==> src/rtl/event_dispatcher.sv <==
// -----------------------------------------------------------------------------
// event_dispatcher
//
// Purpose:
//   Sits between the event queue and the cores, upstream of the core monitor.
//   Each cycle it makes at most one decision:
//     RET  - grant one core (round-robin) that is returning a generated event,
//            and push that event back into the queue.
//     DSP  - pop the queue head and hand it to the lowest-index idle core.
//     NONE - nothing to do.
//   Both flows are serialised onto the single monitor bus. The block owns the
//   core_active vector, which tracks which cores currently hold an event.
//
// Optional feature:
//   `define DISPATCH_WINDOW_EN to hold dispatch back while the head timestamp
//   is WINDOW or more ticks ahead of the monitor's min_time. Without the macro
//   min_time and min_time_vld are ignored.
//
// Ports:
//   clk, reset        clock, asynchronous active-high reset
//   q_data, q_empty   queue head (first-word-fall-through) and empty flag
//   q_full            queue cannot accept an enqueue
//   q_deq             pop head this cycle (combinational)
//   q_enq, q_enq_data push a returned event (registered)
//   core_req/msg      per-core return request and message
//   core_done         per-core completion pulse
//   core_ack          one-hot return grant (registered)
//   core_evt_vld/data one-hot dispatch strobe and dispatched event
//   mon_msg, sent_msg_vld, rcv_msg_vld, mon_core_id   monitor bus
//   core_active       cores currently holding an event
//   min_time(_vld)    earliest outstanding time from the core monitor
// -----------------------------------------------------------------------------
module event_dispatcher #(
  parameter int NUM_CORE      = 4,
  parameter int NB_COREID     = $clog2(NUM_CORE),
  parameter int MSG_WID       = 32,
  parameter int TIME_WID      = 16,
  parameter int MAX_RET_BURST = 4,
  parameter int WINDOW        = 256
) (
  input  logic                        clk,
  input  logic                        reset,
  input  logic [MSG_WID-1:0]          q_data,
  input  logic                        q_empty,
  input  logic                        q_full,
  output logic                        q_deq,
  output logic                        q_enq,
  output logic [MSG_WID-1:0]          q_enq_data,
  input  logic [NUM_CORE-1:0]         core_req,
  input  logic [NUM_CORE*MSG_WID-1:0] core_msg,
  input  logic [NUM_CORE-1:0]         core_done,
  output logic [NUM_CORE-1:0]         core_ack,
  output logic [NUM_CORE-1:0]         core_evt_vld,
  output logic [MSG_WID-1:0]          core_evt_data,
  output logic [MSG_WID-1:0]          mon_msg,
  output logic                        sent_msg_vld,
  output logic                        rcv_msg_vld,
  output logic [NB_COREID-1:0]        mon_core_id,
  output logic [NUM_CORE-1:0]         core_active,
  input  logic [TIME_WID-1:0]         min_time,
  input  logic                        min_time_vld
);

  localparam int BURST_WID = $clog2(MAX_RET_BURST + 1);

  typedef enum logic [1:0] {
    OP_NONE = 2'd0,
    OP_RET  = 2'd1,
    OP_DSP  = 2'd2
  } op_t;

  op_t                  op;
  logic [NB_COREID-1:0] rr_ptr;
  logic [BURST_WID-1:0] burst_cnt;
  logic                 burst_at_max;

  logic [NB_COREID-1:0] ret_win;
  logic [NB_COREID-1:0] ret_idx;
  logic                 ret_found;
  logic [MSG_WID-1:0]   ret_msg;
  logic [NB_COREID-1:0] dsp_tgt;
  logic                 dsp_found;
  logic                 window_ok;
  logic                 ret_ok;
  logic                 dsp_ok;

`ifdef DISPATCH_WINDOW_EN
  // Unsigned TIME_WID-bit difference so that timestamp wrap-around is handled.
  logic [TIME_WID-1:0] time_diff;
  assign time_diff = q_data[TIME_WID-1:0] - min_time;
  assign window_ok = !min_time_vld || (32'(time_diff) < 32'(WINDOW));
`else
  logic unused_window;
  assign unused_window = ^{min_time, min_time_vld};
  assign window_ok     = 1'b1;
`endif

  // Round-robin search: first requesting core at or after rr_ptr, wrapping.
  always_comb begin
    ret_win   = '0;
    ret_idx   = '0;
    ret_found = 1'b0;
    for (int k = 0; k < NUM_CORE; k++) begin
      ret_idx = NB_COREID'((int'(rr_ptr) + k) % NUM_CORE);
      if (!ret_found && core_req[ret_idx]) begin
        ret_found = 1'b1;
        ret_win   = ret_idx;
      end
    end
  end

  assign ret_msg = core_msg[int'(ret_win)*MSG_WID +: MSG_WID];

  // Lowest-index idle core, taken from the registered core_active so a core
  // just dispatched this cycle can never be picked again before core_done.
  always_comb begin
    dsp_tgt   = '0;
    dsp_found = 1'b0;
    for (int k = NUM_CORE - 1; k >= 0; k--) begin
      if (!core_active[k]) begin
        dsp_found = 1'b1;
        dsp_tgt   = NB_COREID'(k);
      end
    end
  end

  assign burst_at_max = (burst_cnt == BURST_WID'(MAX_RET_BURST));
  assign ret_ok       = ret_found && !q_full;
  assign dsp_ok       = !q_empty && dsp_found && window_ok;

  // Returns normally win; a saturated return burst yields one slot to dispatch
  // so the queue cannot be starved by chatty cores.
  always_comb begin
    op = OP_NONE;
    if (ret_ok && !(burst_at_max && dsp_ok)) begin
      op = OP_RET;
    end else if (dsp_ok) begin
      op = OP_DSP;
    end
  end

  // Gated with reset so every output reads 0 while reset is held.
  assign q_deq = (op == OP_DSP) && !reset;

  // Decision register: strobes are single-cycle, bus data holds when idle.
  always_ff @(posedge clk or posedge reset) begin
    if (reset) begin
      rr_ptr        <= '0;
      burst_cnt     <= '0;
      q_enq         <= 1'b0;
      q_enq_data    <= '0;
      core_ack      <= '0;
      core_evt_vld  <= '0;
      core_evt_data <= '0;
      mon_msg       <= '0;
      sent_msg_vld  <= 1'b0;
      rcv_msg_vld   <= 1'b0;
      mon_core_id   <= '0;
      core_active   <= '0;
    end else begin
      q_enq        <= 1'b0;
      core_ack     <= '0;
      core_evt_vld <= '0;
      sent_msg_vld <= 1'b0;
      rcv_msg_vld  <= 1'b0;
      core_active  <= core_active & ~core_done;
      case (op)
        OP_RET: begin
          core_ack[ret_win] <= 1'b1;
          q_enq             <= 1'b1;
          q_enq_data        <= ret_msg;
          mon_msg           <= ret_msg;
          rcv_msg_vld       <= 1'b1;
          mon_core_id       <= ret_win;
          rr_ptr            <= (ret_win == NB_COREID'(NUM_CORE - 1)) ?
                               '0 : ret_win + NB_COREID'(1);
          if (!burst_at_max) begin
            burst_cnt <= burst_cnt + BURST_WID'(1);
          end
        end
        OP_DSP: begin
          // Set after the core_done clear above, so set wins on a collision.
          core_evt_vld[dsp_tgt] <= 1'b1;
          core_evt_data         <= q_data;
          mon_msg               <= q_data;
          sent_msg_vld          <= 1'b1;
          mon_core_id           <= dsp_tgt;
          core_active[dsp_tgt]  <= 1'b1;
          burst_cnt             <= '0;
        end
        default: begin
          burst_cnt <= '0;
        end
      endcase
    end
  end

endmodule

==> config.mk <==
export PLATFORM = asap7
export DESIGN_NAME = event_dispatcher
export DESIGN_NICKNAME = d
export VERILOG_FILES = /design/src/rtl/event_dispatcher.sv
export SDC_FILE = /design/constraint.sdc
export NUM_CORES = 1
export LEC_CHECK = 0
export BUFFER_PORTS_ARGS = -buffer_cell BUFx3_ASAP7_75t_R
export CAP_MARGIN = 30
export CORE_MARGIN = 1
export CORE_UTILIZATION = 41
export CORNER = BC
export CTS_BUF_LIST = BUFx4_ASAP7_75t_R
export CTS_CLUSTER_DIAMETER = 30
export DETAILED_ROUTE_END_ITERATION = 10
export PLACE_DENSITY = 0.67
export SLEW_MARGIN = 10
export SYNTH_ARGS = -nofsm -noshare
export SYNTH_HDL_FRONTEND = slang
export SYNTH_SLANG_ARGS = --single-unit
==> constraint.sdc <==
# times in ps, capacitances in fF
create_clock -name clk -period 770 [get_ports clk]
set_input_delay 154 -clock clk [delete_from_list [all_inputs] [get_ports clk]]
set_output_delay 154 -clock clk [all_outputs]
set_load 1 [all_outputs]
==> reports/qor.yml, run 1 <==
outcome: "finished clean"
crit_top_cell: "BUFx3"
cts_resized: 0
drv_cap: 0
synth-compound-area-share_pct: 29.2
leakage_nw: 72.3
synth_simple_gate_area_share_pct: 17.1
ioPinCount: 303
cts_num_sinks: 117
worst-path-stages: 7
diodes: 0
setup_viol: 0
rr_worst_depth: 6
peakVddDrop_v: 0.00221
path_max_fanout: 38
setup.worst_path.end_class: "primary output"
cts-buffers-inserted: 17
hold_path.class: "reg2reg"
timing.hold.ws_ps: 45.2
wl_m3_mm: 1.44
wl_mm: 3.17
synth_comb_area_leader: "compound AO/OA/AOI/OAI gates"
areaGrowthSynthToFinish_pct: 29.7
synthCells: 726
synth_top_area_share_pct: 41.6
htree_levels: 4
routedWlPerCell_um: 2.61
cp_num_buf_inv: 3
synth_xor_area_share_pct: 0.301
placedCellCount: 1182
first_pass_iters: 4
rrSetupSlack_ps: 423
num_rows: 59
antenna_left: 0
avgSynthCellArea_um2: 0.147
wl_m2_mm: 1.10
grt_pass1_wl_mm: 4.68
crit_path_start_kind: "primary input"
r2r-start: "rr_ptr[1]$_DFFE_PP0P_"
slew_violations: 0
syn_area_um2: 107
drt_iter0_markers: 262
synthDistinctLibCells: 35
cpPeakStageDelay_ps: 64
yosys.area.top_type: "DFFASRHQNx1"
grt_max_degree: 69
port-buffer-count: 285
cts.path.max_buffers: 2
skew_ps: 3.97
cts-root-buf: "BUFx4"
p_per_area_nw_per_um2: 7550
crit_path_cell_trace: "BUFx3, OR4x1, OA211x2, OR2x2, INVx2, AND2x2, BUFx3"
cts_tree: "done"
hold_viol: 0
core_um2: 256
synth.area.top_cells: "DFFASRHQNx1 (42%), OA31x2 (13%), OA211x2 (11%), OR4x1 (6.2%), INVx1 (5.1%)"
globalplace.congestion: 0.555
cts_setup_buffers: 0
rsz0062_at_grt: "false"
crit_type: "in2out"
start_util_pct: 41.6
slowest_stage: "OA211x2"
holdBufCountCts: 0
nNetsFinal: 1272
final_cells: 1214
dieArea_um2: 329
drcViolationCount: 0
grt_overflow: 0
path_clk_slew_ps: 17
insertion_delay_ps: 55
via_per_inst: 7.45
fin_tns_setup_ps: 0
synthAdderAreaFrac_pct: 0
yosys_warnings: 1
reg2reg_to: "rr_ptr[1]$_DFFE_PP0P_"
slew_headroom_pct: 33.1
fp.dieW_um: 18.1
fmax_mhz: 1770
grtUsageTotal_pct: 11.5
synth_seq_cells: 117
wl_m4_um: 485
required_ps: 616
first_global_vias: 8442
die_h_um: 18.1
critPathCapture: "q_deq"
cp.arrival_ps: 411
fin_crit_sh_pct: 73.4
cpLargestDelayFamily: "simple AND/OR/NAND/NOR gates"
dp_hpwl_mm: 2.21
startpoint: "core_req[1]"
drive_gt1_share_pct: 49.4
synth-seq-area-share_pct: 41.6
period_needed_ps: 565
vias: 9049
worst_slew_pin_slew_ps: 214
==> cells in the final DEF, fill, tap and decap left out, drive strengths merged, types with 2 or more instances in the layout <==
cell type | netlist | final
AO21 | 9 | 9
NOR2 | 5 | 5
AND2 | 3 | 3
NAND2 | 37 | 37
OA31 | 64 | 64
INV | 126 | 139
NOR3 | 2 | 2
OA211 | 98 | 98
BUF | 76 | 317
OA21 | 34 | 34
OR3 | 34 | 34
AOI221 | 2 | 2
TIEHI | 1 | 117
AND3 | 8 | 8
AND4 | 33 | 33
OR4 | 65 | 65
OAI21 | 2 | 2
DFFASRHQN | 117 | 117
AO221 | 2 | 2
==> sequential cells by signal, summed over array words and instances (netlist names) <==
signal,flops
mon_core_id,2
burst_cnt,3
core_active,4
core_ack,4
q_enq_data,32
rcv_msg_vld,1
core_evt_vld,4
core_evt_data,32
mon_msg,32
rr_ptr,2
sent_msg_vld,1
==> kinds of logic (layout without fill, tap and decap cells) <==
group,count (synthesis),count (layout)
AOI/OAI and AO/OA,215,215
buffers and inverters,202,456
and+or+nand+nor,189,189
DFF,117,117
xor gates and xnor gates,2,2
other,1,117
==> final cells by class <==
type | count | area, µm²
multi-input cells | 406 | 49.8
fillers | 1408 | 118
repair buffers | 298 | 27.2
clock inverters | 13 | 1.02
clock buffers | 19 | 1.94
tie cells | 117 | 5.12
flip-flops and latches | 117 | 44.4
well taps | 118 | 3.44
inverters | 126 | 5.55
==> power breakdown <==
group	total, W	switching, W	internal [W]
clock	0.000165	0.0000973	0.0000675
sequential	0.000353	0.0000374	0.000315
combinational	0.000528	0.000242	0.000286
total	0.00105	0.000376	0.000669
==> stage by stage <==
stage	area, µm²	power [W]	setup WS, ps	util [%]
global route	138	0.00108	196	54.0
floorplan	112	0.000730	171	-
CTS	138	0.00105	203	54.0
global placement	134	0.000876	204	52.2
finish	138	0.00105	205	54.0
detailed placement	135	0.000885	206	52.8
==> layer usage <==
layer | track usage [%] | vias up | share of wire [%]
M7 | 0 | - | 0
M6 | 0 | 0 | 0
M5 | 3.30 | 0 | 4.4
M4 | 5.90 | 148 | 15
M3 | 21.9 | 779 | 45
M2 | 25.7 | 4907 | 35
M1 | - | 3215 | -
==> synthesized netlist by cell type <==
| cell | instances |
|---|---|
| NAND2x1 | 37 |
| OR2x2 | 1 |
| XNOR2x2 | 1 |
| TIEHIx1 | 1 |
| AOI221x1 | 2 |
| AO221x1 | 1 |
| BUFx2 | 58 |
| AND3x4 | 1 |
| OA22x2 | 1 |
| OA31x2 | 64 |
| NOR2x1 | 5 |
| OA211x2 | 98 |
| AOI21x1 | 1 |
| BUFx4f | 1 |
| BUFx12f | 6 |
| INVx2 | 1 |
| AND3x1 | 7 |
| XOR2x2 | 1 |
| AO221x2 | 1 |
| AO32x1 | 1 |
| OR5x1 | 1 |
| OAI22x1 | 1 |
| OR4x1 | 65 |
| BUFx6f | 2 |
| AO21x2 | 1 |
| BUFx3 | 9 |
| AND2x2 | 3 |
| OAI21x1 | 2 |
| OA21x2 | 34 |
| DFFASRHQNx1 | 117 |
| OR3x1 | 34 |
| NOR3x1 | 2 |
| AO21x1 | 8 |
| INVx1 | 125 |
| AND4x1 | 33 |
==> worst min-delay path by stage <==
stage	start	to	slack, ps	cells after the start
floorplan	core_active[3]$_DFF_PP0_	core_active[3]$_DFF_PP0_	43	1
global placement	core_active[3]$_DFF_PP0_	core_active[3]$_DFF_PP0_	45	1
detailed placement	core_active[3]$_DFF_PP0_	core_active[3]$_DFF_PP0_	45	1
CTS	core_active[3]$_DFF_PP0_	core_active[3]$_DFF_PP0_	45	1
global route	core_active[3]$_DFF_PP0_	core_active[3]$_DFF_PP0_	47	1
finish	core_active[3]$_DFF_PP0_	core_active[3]$_DFF_PP0_	45	1
Note: power is estimated with default switching activity, not from simulation.
==> run 2: changes to the inputs <==
--- a/config.mk
+++ b/config.mk
@@ -13,7 +13,7 @@
 export CTS_BUF_LIST = BUFx4_ASAP7_75t_R
 export CTS_CLUSTER_DIAMETER = 30
 export DETAILED_ROUTE_END_ITERATION = 10
-export PLACE_DENSITY = 0.67
+export PLACE_DENSITY = 0.7
 export SLEW_MARGIN = 10
 export SYNTH_ARGS = -nofsm -noshare
 export SYNTH_HDL_FRONTEND = slang
==> constraint.sdc (replaced) <==
# times in ps, capacitances in fF
create_clock -name clk -period 477 [get_ports clk]
set_input_delay 95.4 -clock clk [delete_from_list [all_inputs] [get_ports clk]]
set_output_delay 95.4 -clock clk [all_outputs]
set_load 1 [all_outputs]
==> run 2 against run 1 <==
- core utilization down 0.34 points
- global-route usage shrank 0.19 points
- worst hold slack lost 0.39 ps
- sequential share of layout area is 0.20 points higher
- cell area decreased by 0.63%
- non-clock buffer count is 1 higher
- sequential power increased by 61%
- critical endpoint unchanged
- largest cell class unchanged
==> reports/qor.yml, run 2 (synthesis results as in run 1) <==
core_um2: 256
hold_path.class: "in2reg"
num_rows: 59
wl_mm: 3.17
die_h_um: 18.1
port-buffer-count: 285
cts_setup_buffers: 0
drv_cap: 0
first_pass_iters: 5
cts_num_sinks: 117
slew_headroom_pct: 42.3
drcViolationCount: 0
required_ps: 382
htree_levels: 4
cts-buffers-inserted: 17
first_global_vias: 8265
cts_resized: 0
placedCellCount: 1182
holdBufCountCts: 0
top_regs: "core_evt_data x32, mon_msg x32, q_enq_data x32"
vias: 8953
leakage_nw: 71.0
final_area_um2: 138
dieArea_um2: 329
start_util_pct: 41.6
period_needed_ps: 351
routedWlPerCell_um: 2.61
layout_commonest_cell: "BUFx3"
mostFrequentLayoutCells: "BUFx3 (297), INVx1 (124), DFFASRHQNx1 (117), TIEHIx1 (117), OA211x2 (98)"
rrSetupSlack_ps: 177
reg2reg_to: "q_enq_data[8]$_DFFE_PP0P_"
path_max_fanout: 18
r2r-start: "rr_ptr[1]$_DFFE_PP0P_"
fin_tns_setup_ps: 0
grt_pass1_wl_mm: 4.61
skew_ps: 4.75
grt_overflow: 0
drive_gt1_share_pct: 49.4
peakVddDrop_v: 0.00391
cp.arrival_ps: 256
nNetsFinal: 1273
rsz0062_at_grt: "false"
dpl_cell_area_um2: 134
diodes: 0
startpoint: "core_active[1]$_DFF_PP0_"
via_per_inst: 7.37
setup_ws_ps: 126
drt_iter0_markers: 243
hold_viol: 0
critPathCapture: "q_deq"
dp_hpwl_mm: 2.23
p_per_area_nw_per_um2: 12100
preCtsSetupSlack_ps: 135
finish.utilization_pct: 53.6
slew_violations: 0
wl_m2_mm: 1.12
ioPinCount: 303
areaGrowthSynthToFinish_pct: 28.9
cts.path.max_buffers: 2
final_cells: 1214
cts-root-buf: "BUFx4"
rr_worst_depth: 6
fmax_mhz: 2850
grt_max_degree: 69
crit_path_start_kind: "flop"
outcome: "finished clean"
crit_type: "reg2out"
wl_m3_mm: 1.44
cts_tree: "done"
globalplace.congestion: 0.572
fp.dieW_um: 18.1
insertion_delay_ps: 55
grtUsageTotal_pct: 11.3
antenna_left: 0
setup.worst_path.end_class: "primary output"
setup_viol: 0
fin_crit_sh_pct: 73.6
wl_m4_um: 471
path_clk_slew_ps: 16
worst_slew_pin_slew_ps: 185
[run 2: metal layers]
layer / global-route usage, % / share of wire (%)
M2: 25.6 / 35
M7: 0 / 0
M4: 6.01 / 15
M5: 3.11 / 4.3
M6: 0 / 0
M3: 21.2 / 45
[run 2: worst min-delay path by stage]
stage	startpoint	end	slack, ps	depth (start not counted)
after global routing	core_done[3]	core_active[3]$_DFF_PP0_	41	2
after global placement	core_active[3]$_DFF_PP0_	core_active[3]$_DFF_PP0_	45	1
after floorplan	core_active[3]$_DFF_PP0_	core_active[3]$_DFF_PP0_	43	1
after CTS	core_done[3]	core_active[3]$_DFF_PP0_	42	2
final	core_done[3]	core_active[3]$_DFF_PP0_	45	2
after detailed placement	core_active[3]$_DFF_PP0_	core_active[3]$_DFF_PP0_	44	1
[run 2: critical path, cell delays in order (launching register included)]
cell         delay [ps]
DFFASRHQNx1          55
NOR2x1               22
AO21x1               56
OR2x2                34
INVx2                 6
AND2x2               14
BUFx3                14
[run 2: cell type report]
| class | instances | area, µm² |
|---|---|---|
| clock buffer | 17 | 1.74 |
| clock inverter | 14 | 1.08 |
| fill | 1379 | 119 |
| inverter | 126 | 5.55 |
| multi-input combinational | 406 | 49.8 |
| sequential | 117 | 44.4 |
| tap | 118 | 3.44 |
| tie | 117 | 5.12 |
| timing repair buffer | 299 | 26.4 |
[run 2: report_power, final]
part | total, W | internal [W] | switching, W
clock network | 0.000256 | 0.000100 | 0.000156
registers | 0.000569 | 0.000509 | 0.0000600
logic | 0.000836 | 0.000449 | 0.000387
[run 2: stage by stage]
stage | hold slack, ps | power, W
2_1_floorplan | 42.8 | 0.00118
6_report | 44.8 | 0.00166
5_1_grt | 40.8 | 0.00171
3_3_place_gp | 44.7 | 0.00141
4_1_cts | 42.3 | 0.00167
3_5_place_dp | 44.4 | 0.00141
==> run 3: changes to the inputs <==
==> constraint.sdc (replaced) <==
# times in ps, capacitances in fF
create_clock -name clk -period 290 [get_ports clk]
set_input_delay 58 -clock clk [delete_from_list [all_inputs] [get_ports clk]]
set_output_delay 58 -clock clk [all_outputs]
set_load 1 [all_outputs]
==> run 3 against run 2 <==
- setup slack got worse by 110 ps
- flip-flop and latch count is the same
- clock skew up 1.0 ps
- clock power is 73% higher
- via count up 4.4%
- core utilization up 0.73 points
- clock-buffer cell count unchanged
- critical path depth did not move
- critical endpoint is now mon_msg[3]$_DFFE_PP0P_
==> reports/qor.yml, run 3 (synthesis results as in run 1) <==
globalplace.congestion: 0.571
setup_ws_ps: 14.4
drv_cap: 0
cts_tree: "done"
crit_path_start_kind: "flop"
p_per_area_nw_per_um2: 20000
outcome: "finished clean"
required_ps: 331
hold_path.class: "in2reg"
rrSetupSlack_ps: 14
skew_ps: 5.77
vias: 9343
startpoint: "rr_ptr[0]$_DFFE_PP0P_"
dp_hpwl_mm: 2.30
port-buffer-count: 285
cts-buffers-inserted: 17
hold_viol: 0
layout_commonest_cell: "BUFx3"
dieArea_um2: 329
drt_iter0_markers: 241
cts-root-buf: "BUFx4"
r2r-start: "rr_ptr[0]$_DFFE_PP0P_"
fmax_mhz: 3630
fillCellCount: 1385
drive_gt1_share_pct: 50.1
grt.busiest_layer: "M2"
fp.dieW_um: 18.1
setup_viol: 0
die_h_um: 18.1
p_total_w: 0.00279
leakage_nw: 72.7
diodes: 0
slew_violations: 0
rsz0062_at_grt: "false"
start_util_pct: 41.6
fin_tns_setup_ps: 0
cts.path.max_buffers: 2
areaGrowthSynthToFinish_pct: 30.7
preCtsSetupSlack_ps: 24.1
ioPinCount: 303
cts_num_sinks: 117
path_max_fanout: 46
top_regs: "core_evt_data x32, mon_msg x32, q_enq_data x32"
reg2reg_to: "mon_msg[3]$_DFFE_PP0P_"
first_global_vias: 8387
period_needed_ps: 276
peakVddDrop_v: 0.00622
path_clk_slew_ps: 17
insertion_delay_ps: 56
rr_worst_depth: 6
cp.arrival_ps: 317
drcViolationCount: 0
grt_max_degree: 118
crit_type: "reg2reg"
use_m2_pct: 26.5
grtUsageTotal_pct: 11.6
routedWlPerCell_um: 2.64
finish.utilization_pct: 54.4
grt_pass1_wl_mm: 4.74
first_pass_iters: 4
num_rows: 59
cts_resized: 0
htree_levels: 4
slew_headroom_pct: 11.8
mostFrequentLayoutCells: "BUFx3 (303), INVx1 (124), DFFASRHQNx1 (117), TIEHIx1 (117), OA211x2 (98)"
grt_overflow: 0
wl_mm: 3.25
critPathCapture: "mon_msg[3]$_DFFE_PP0P_"
core_um2: 256
grtUsagem3_pct: 22.0
antenna_left: 0
setup.worst_path.end_class: "flop"
via_per_inst: 7.60
cts_setup_buffers: 0
timing.hold.ws_ps: 6.38
worst_slew_pin_slew_ps: 282
holdBufCountCts: 0
use_m4_pct: 6.14
fin_crit_sh_pct: 95.0
nNetsFinal: 1288
-- run 3: how the worst min path moves through the flow --
stage / start / to / slack, ps / depth (start not counted)
floorplan: core_active[3]$_DFF_PP0_ / core_active[3]$_DFF_PP0_ / 43 / 1
global placement: core_active[3]$_DFF_PP0_ / core_active[3]$_DFF_PP0_ / 45 / 1
detailed placement: core_active[3]$_DFF_PP0_ / core_active[3]$_DFF_PP0_ / 45 / 1
CTS: core_done[3] / core_active[3]$_DFF_PP0_ / 4 / 2
global route: core_done[3] / core_active[3]$_DFF_PP0_ / 1 / 2
finish: core_done[3] / core_active[3]$_DFF_PP0_ / 6 / 2
-- run 3: area by class of cell --
class	instances	area [µm²]	share of cell area [%]
Multi-Input combinational cell	406	49.8	35.7
Sequential cell	117	44.4	31.8
Timing Repair Buffer	314	28.1	20.2
Inverter	126	5.55	3.99
Tie cell	117	5.12	3.67
Tap cell	118	3.44	2.47
Clock buffer	17	1.74	1.24
Clock inverter	15	1.28	0.921
-- run 3: routing by layer --
| layer | wire [µm] | up-vias |
|---|---|---|
| M2 | 1120 | 5136 |
| M3 | 1500 | 807 |
| M7 | 0 | - |
| M1 | - | 3247 |
| M5 | 131 | 0 |
| M4 | 501 | 153 |
| M6 | 0 | 0 |
-- run 3: report_power, final --
group	internal, W	switching, W	total (W)
registers	0.000837	0.000101	0.000938
logic	0.000759	0.000647	0.00141
clock network	0.000170	0.000271	0.000442
total	0.00177	0.00102	0.00279
-- run 3: per-stage QoR --
step | cells | cell area, µm²
after floorplan | 842 | 112
after global placement | 1198 | 136
after detailed placement | 1198 | 136
after CTS | 1230 | 139
after global routing | 1230 | 139
final | 1230 | 139
-- run 3: worst max-delay path, stage by stage, from the launching register on --
cell and delay, ps:
DFFASRHQNx1 58, INVx1 20, AND4x2 31, BUFx6f 20, OA31x2 47, OR4x1 17, AND4x1 22
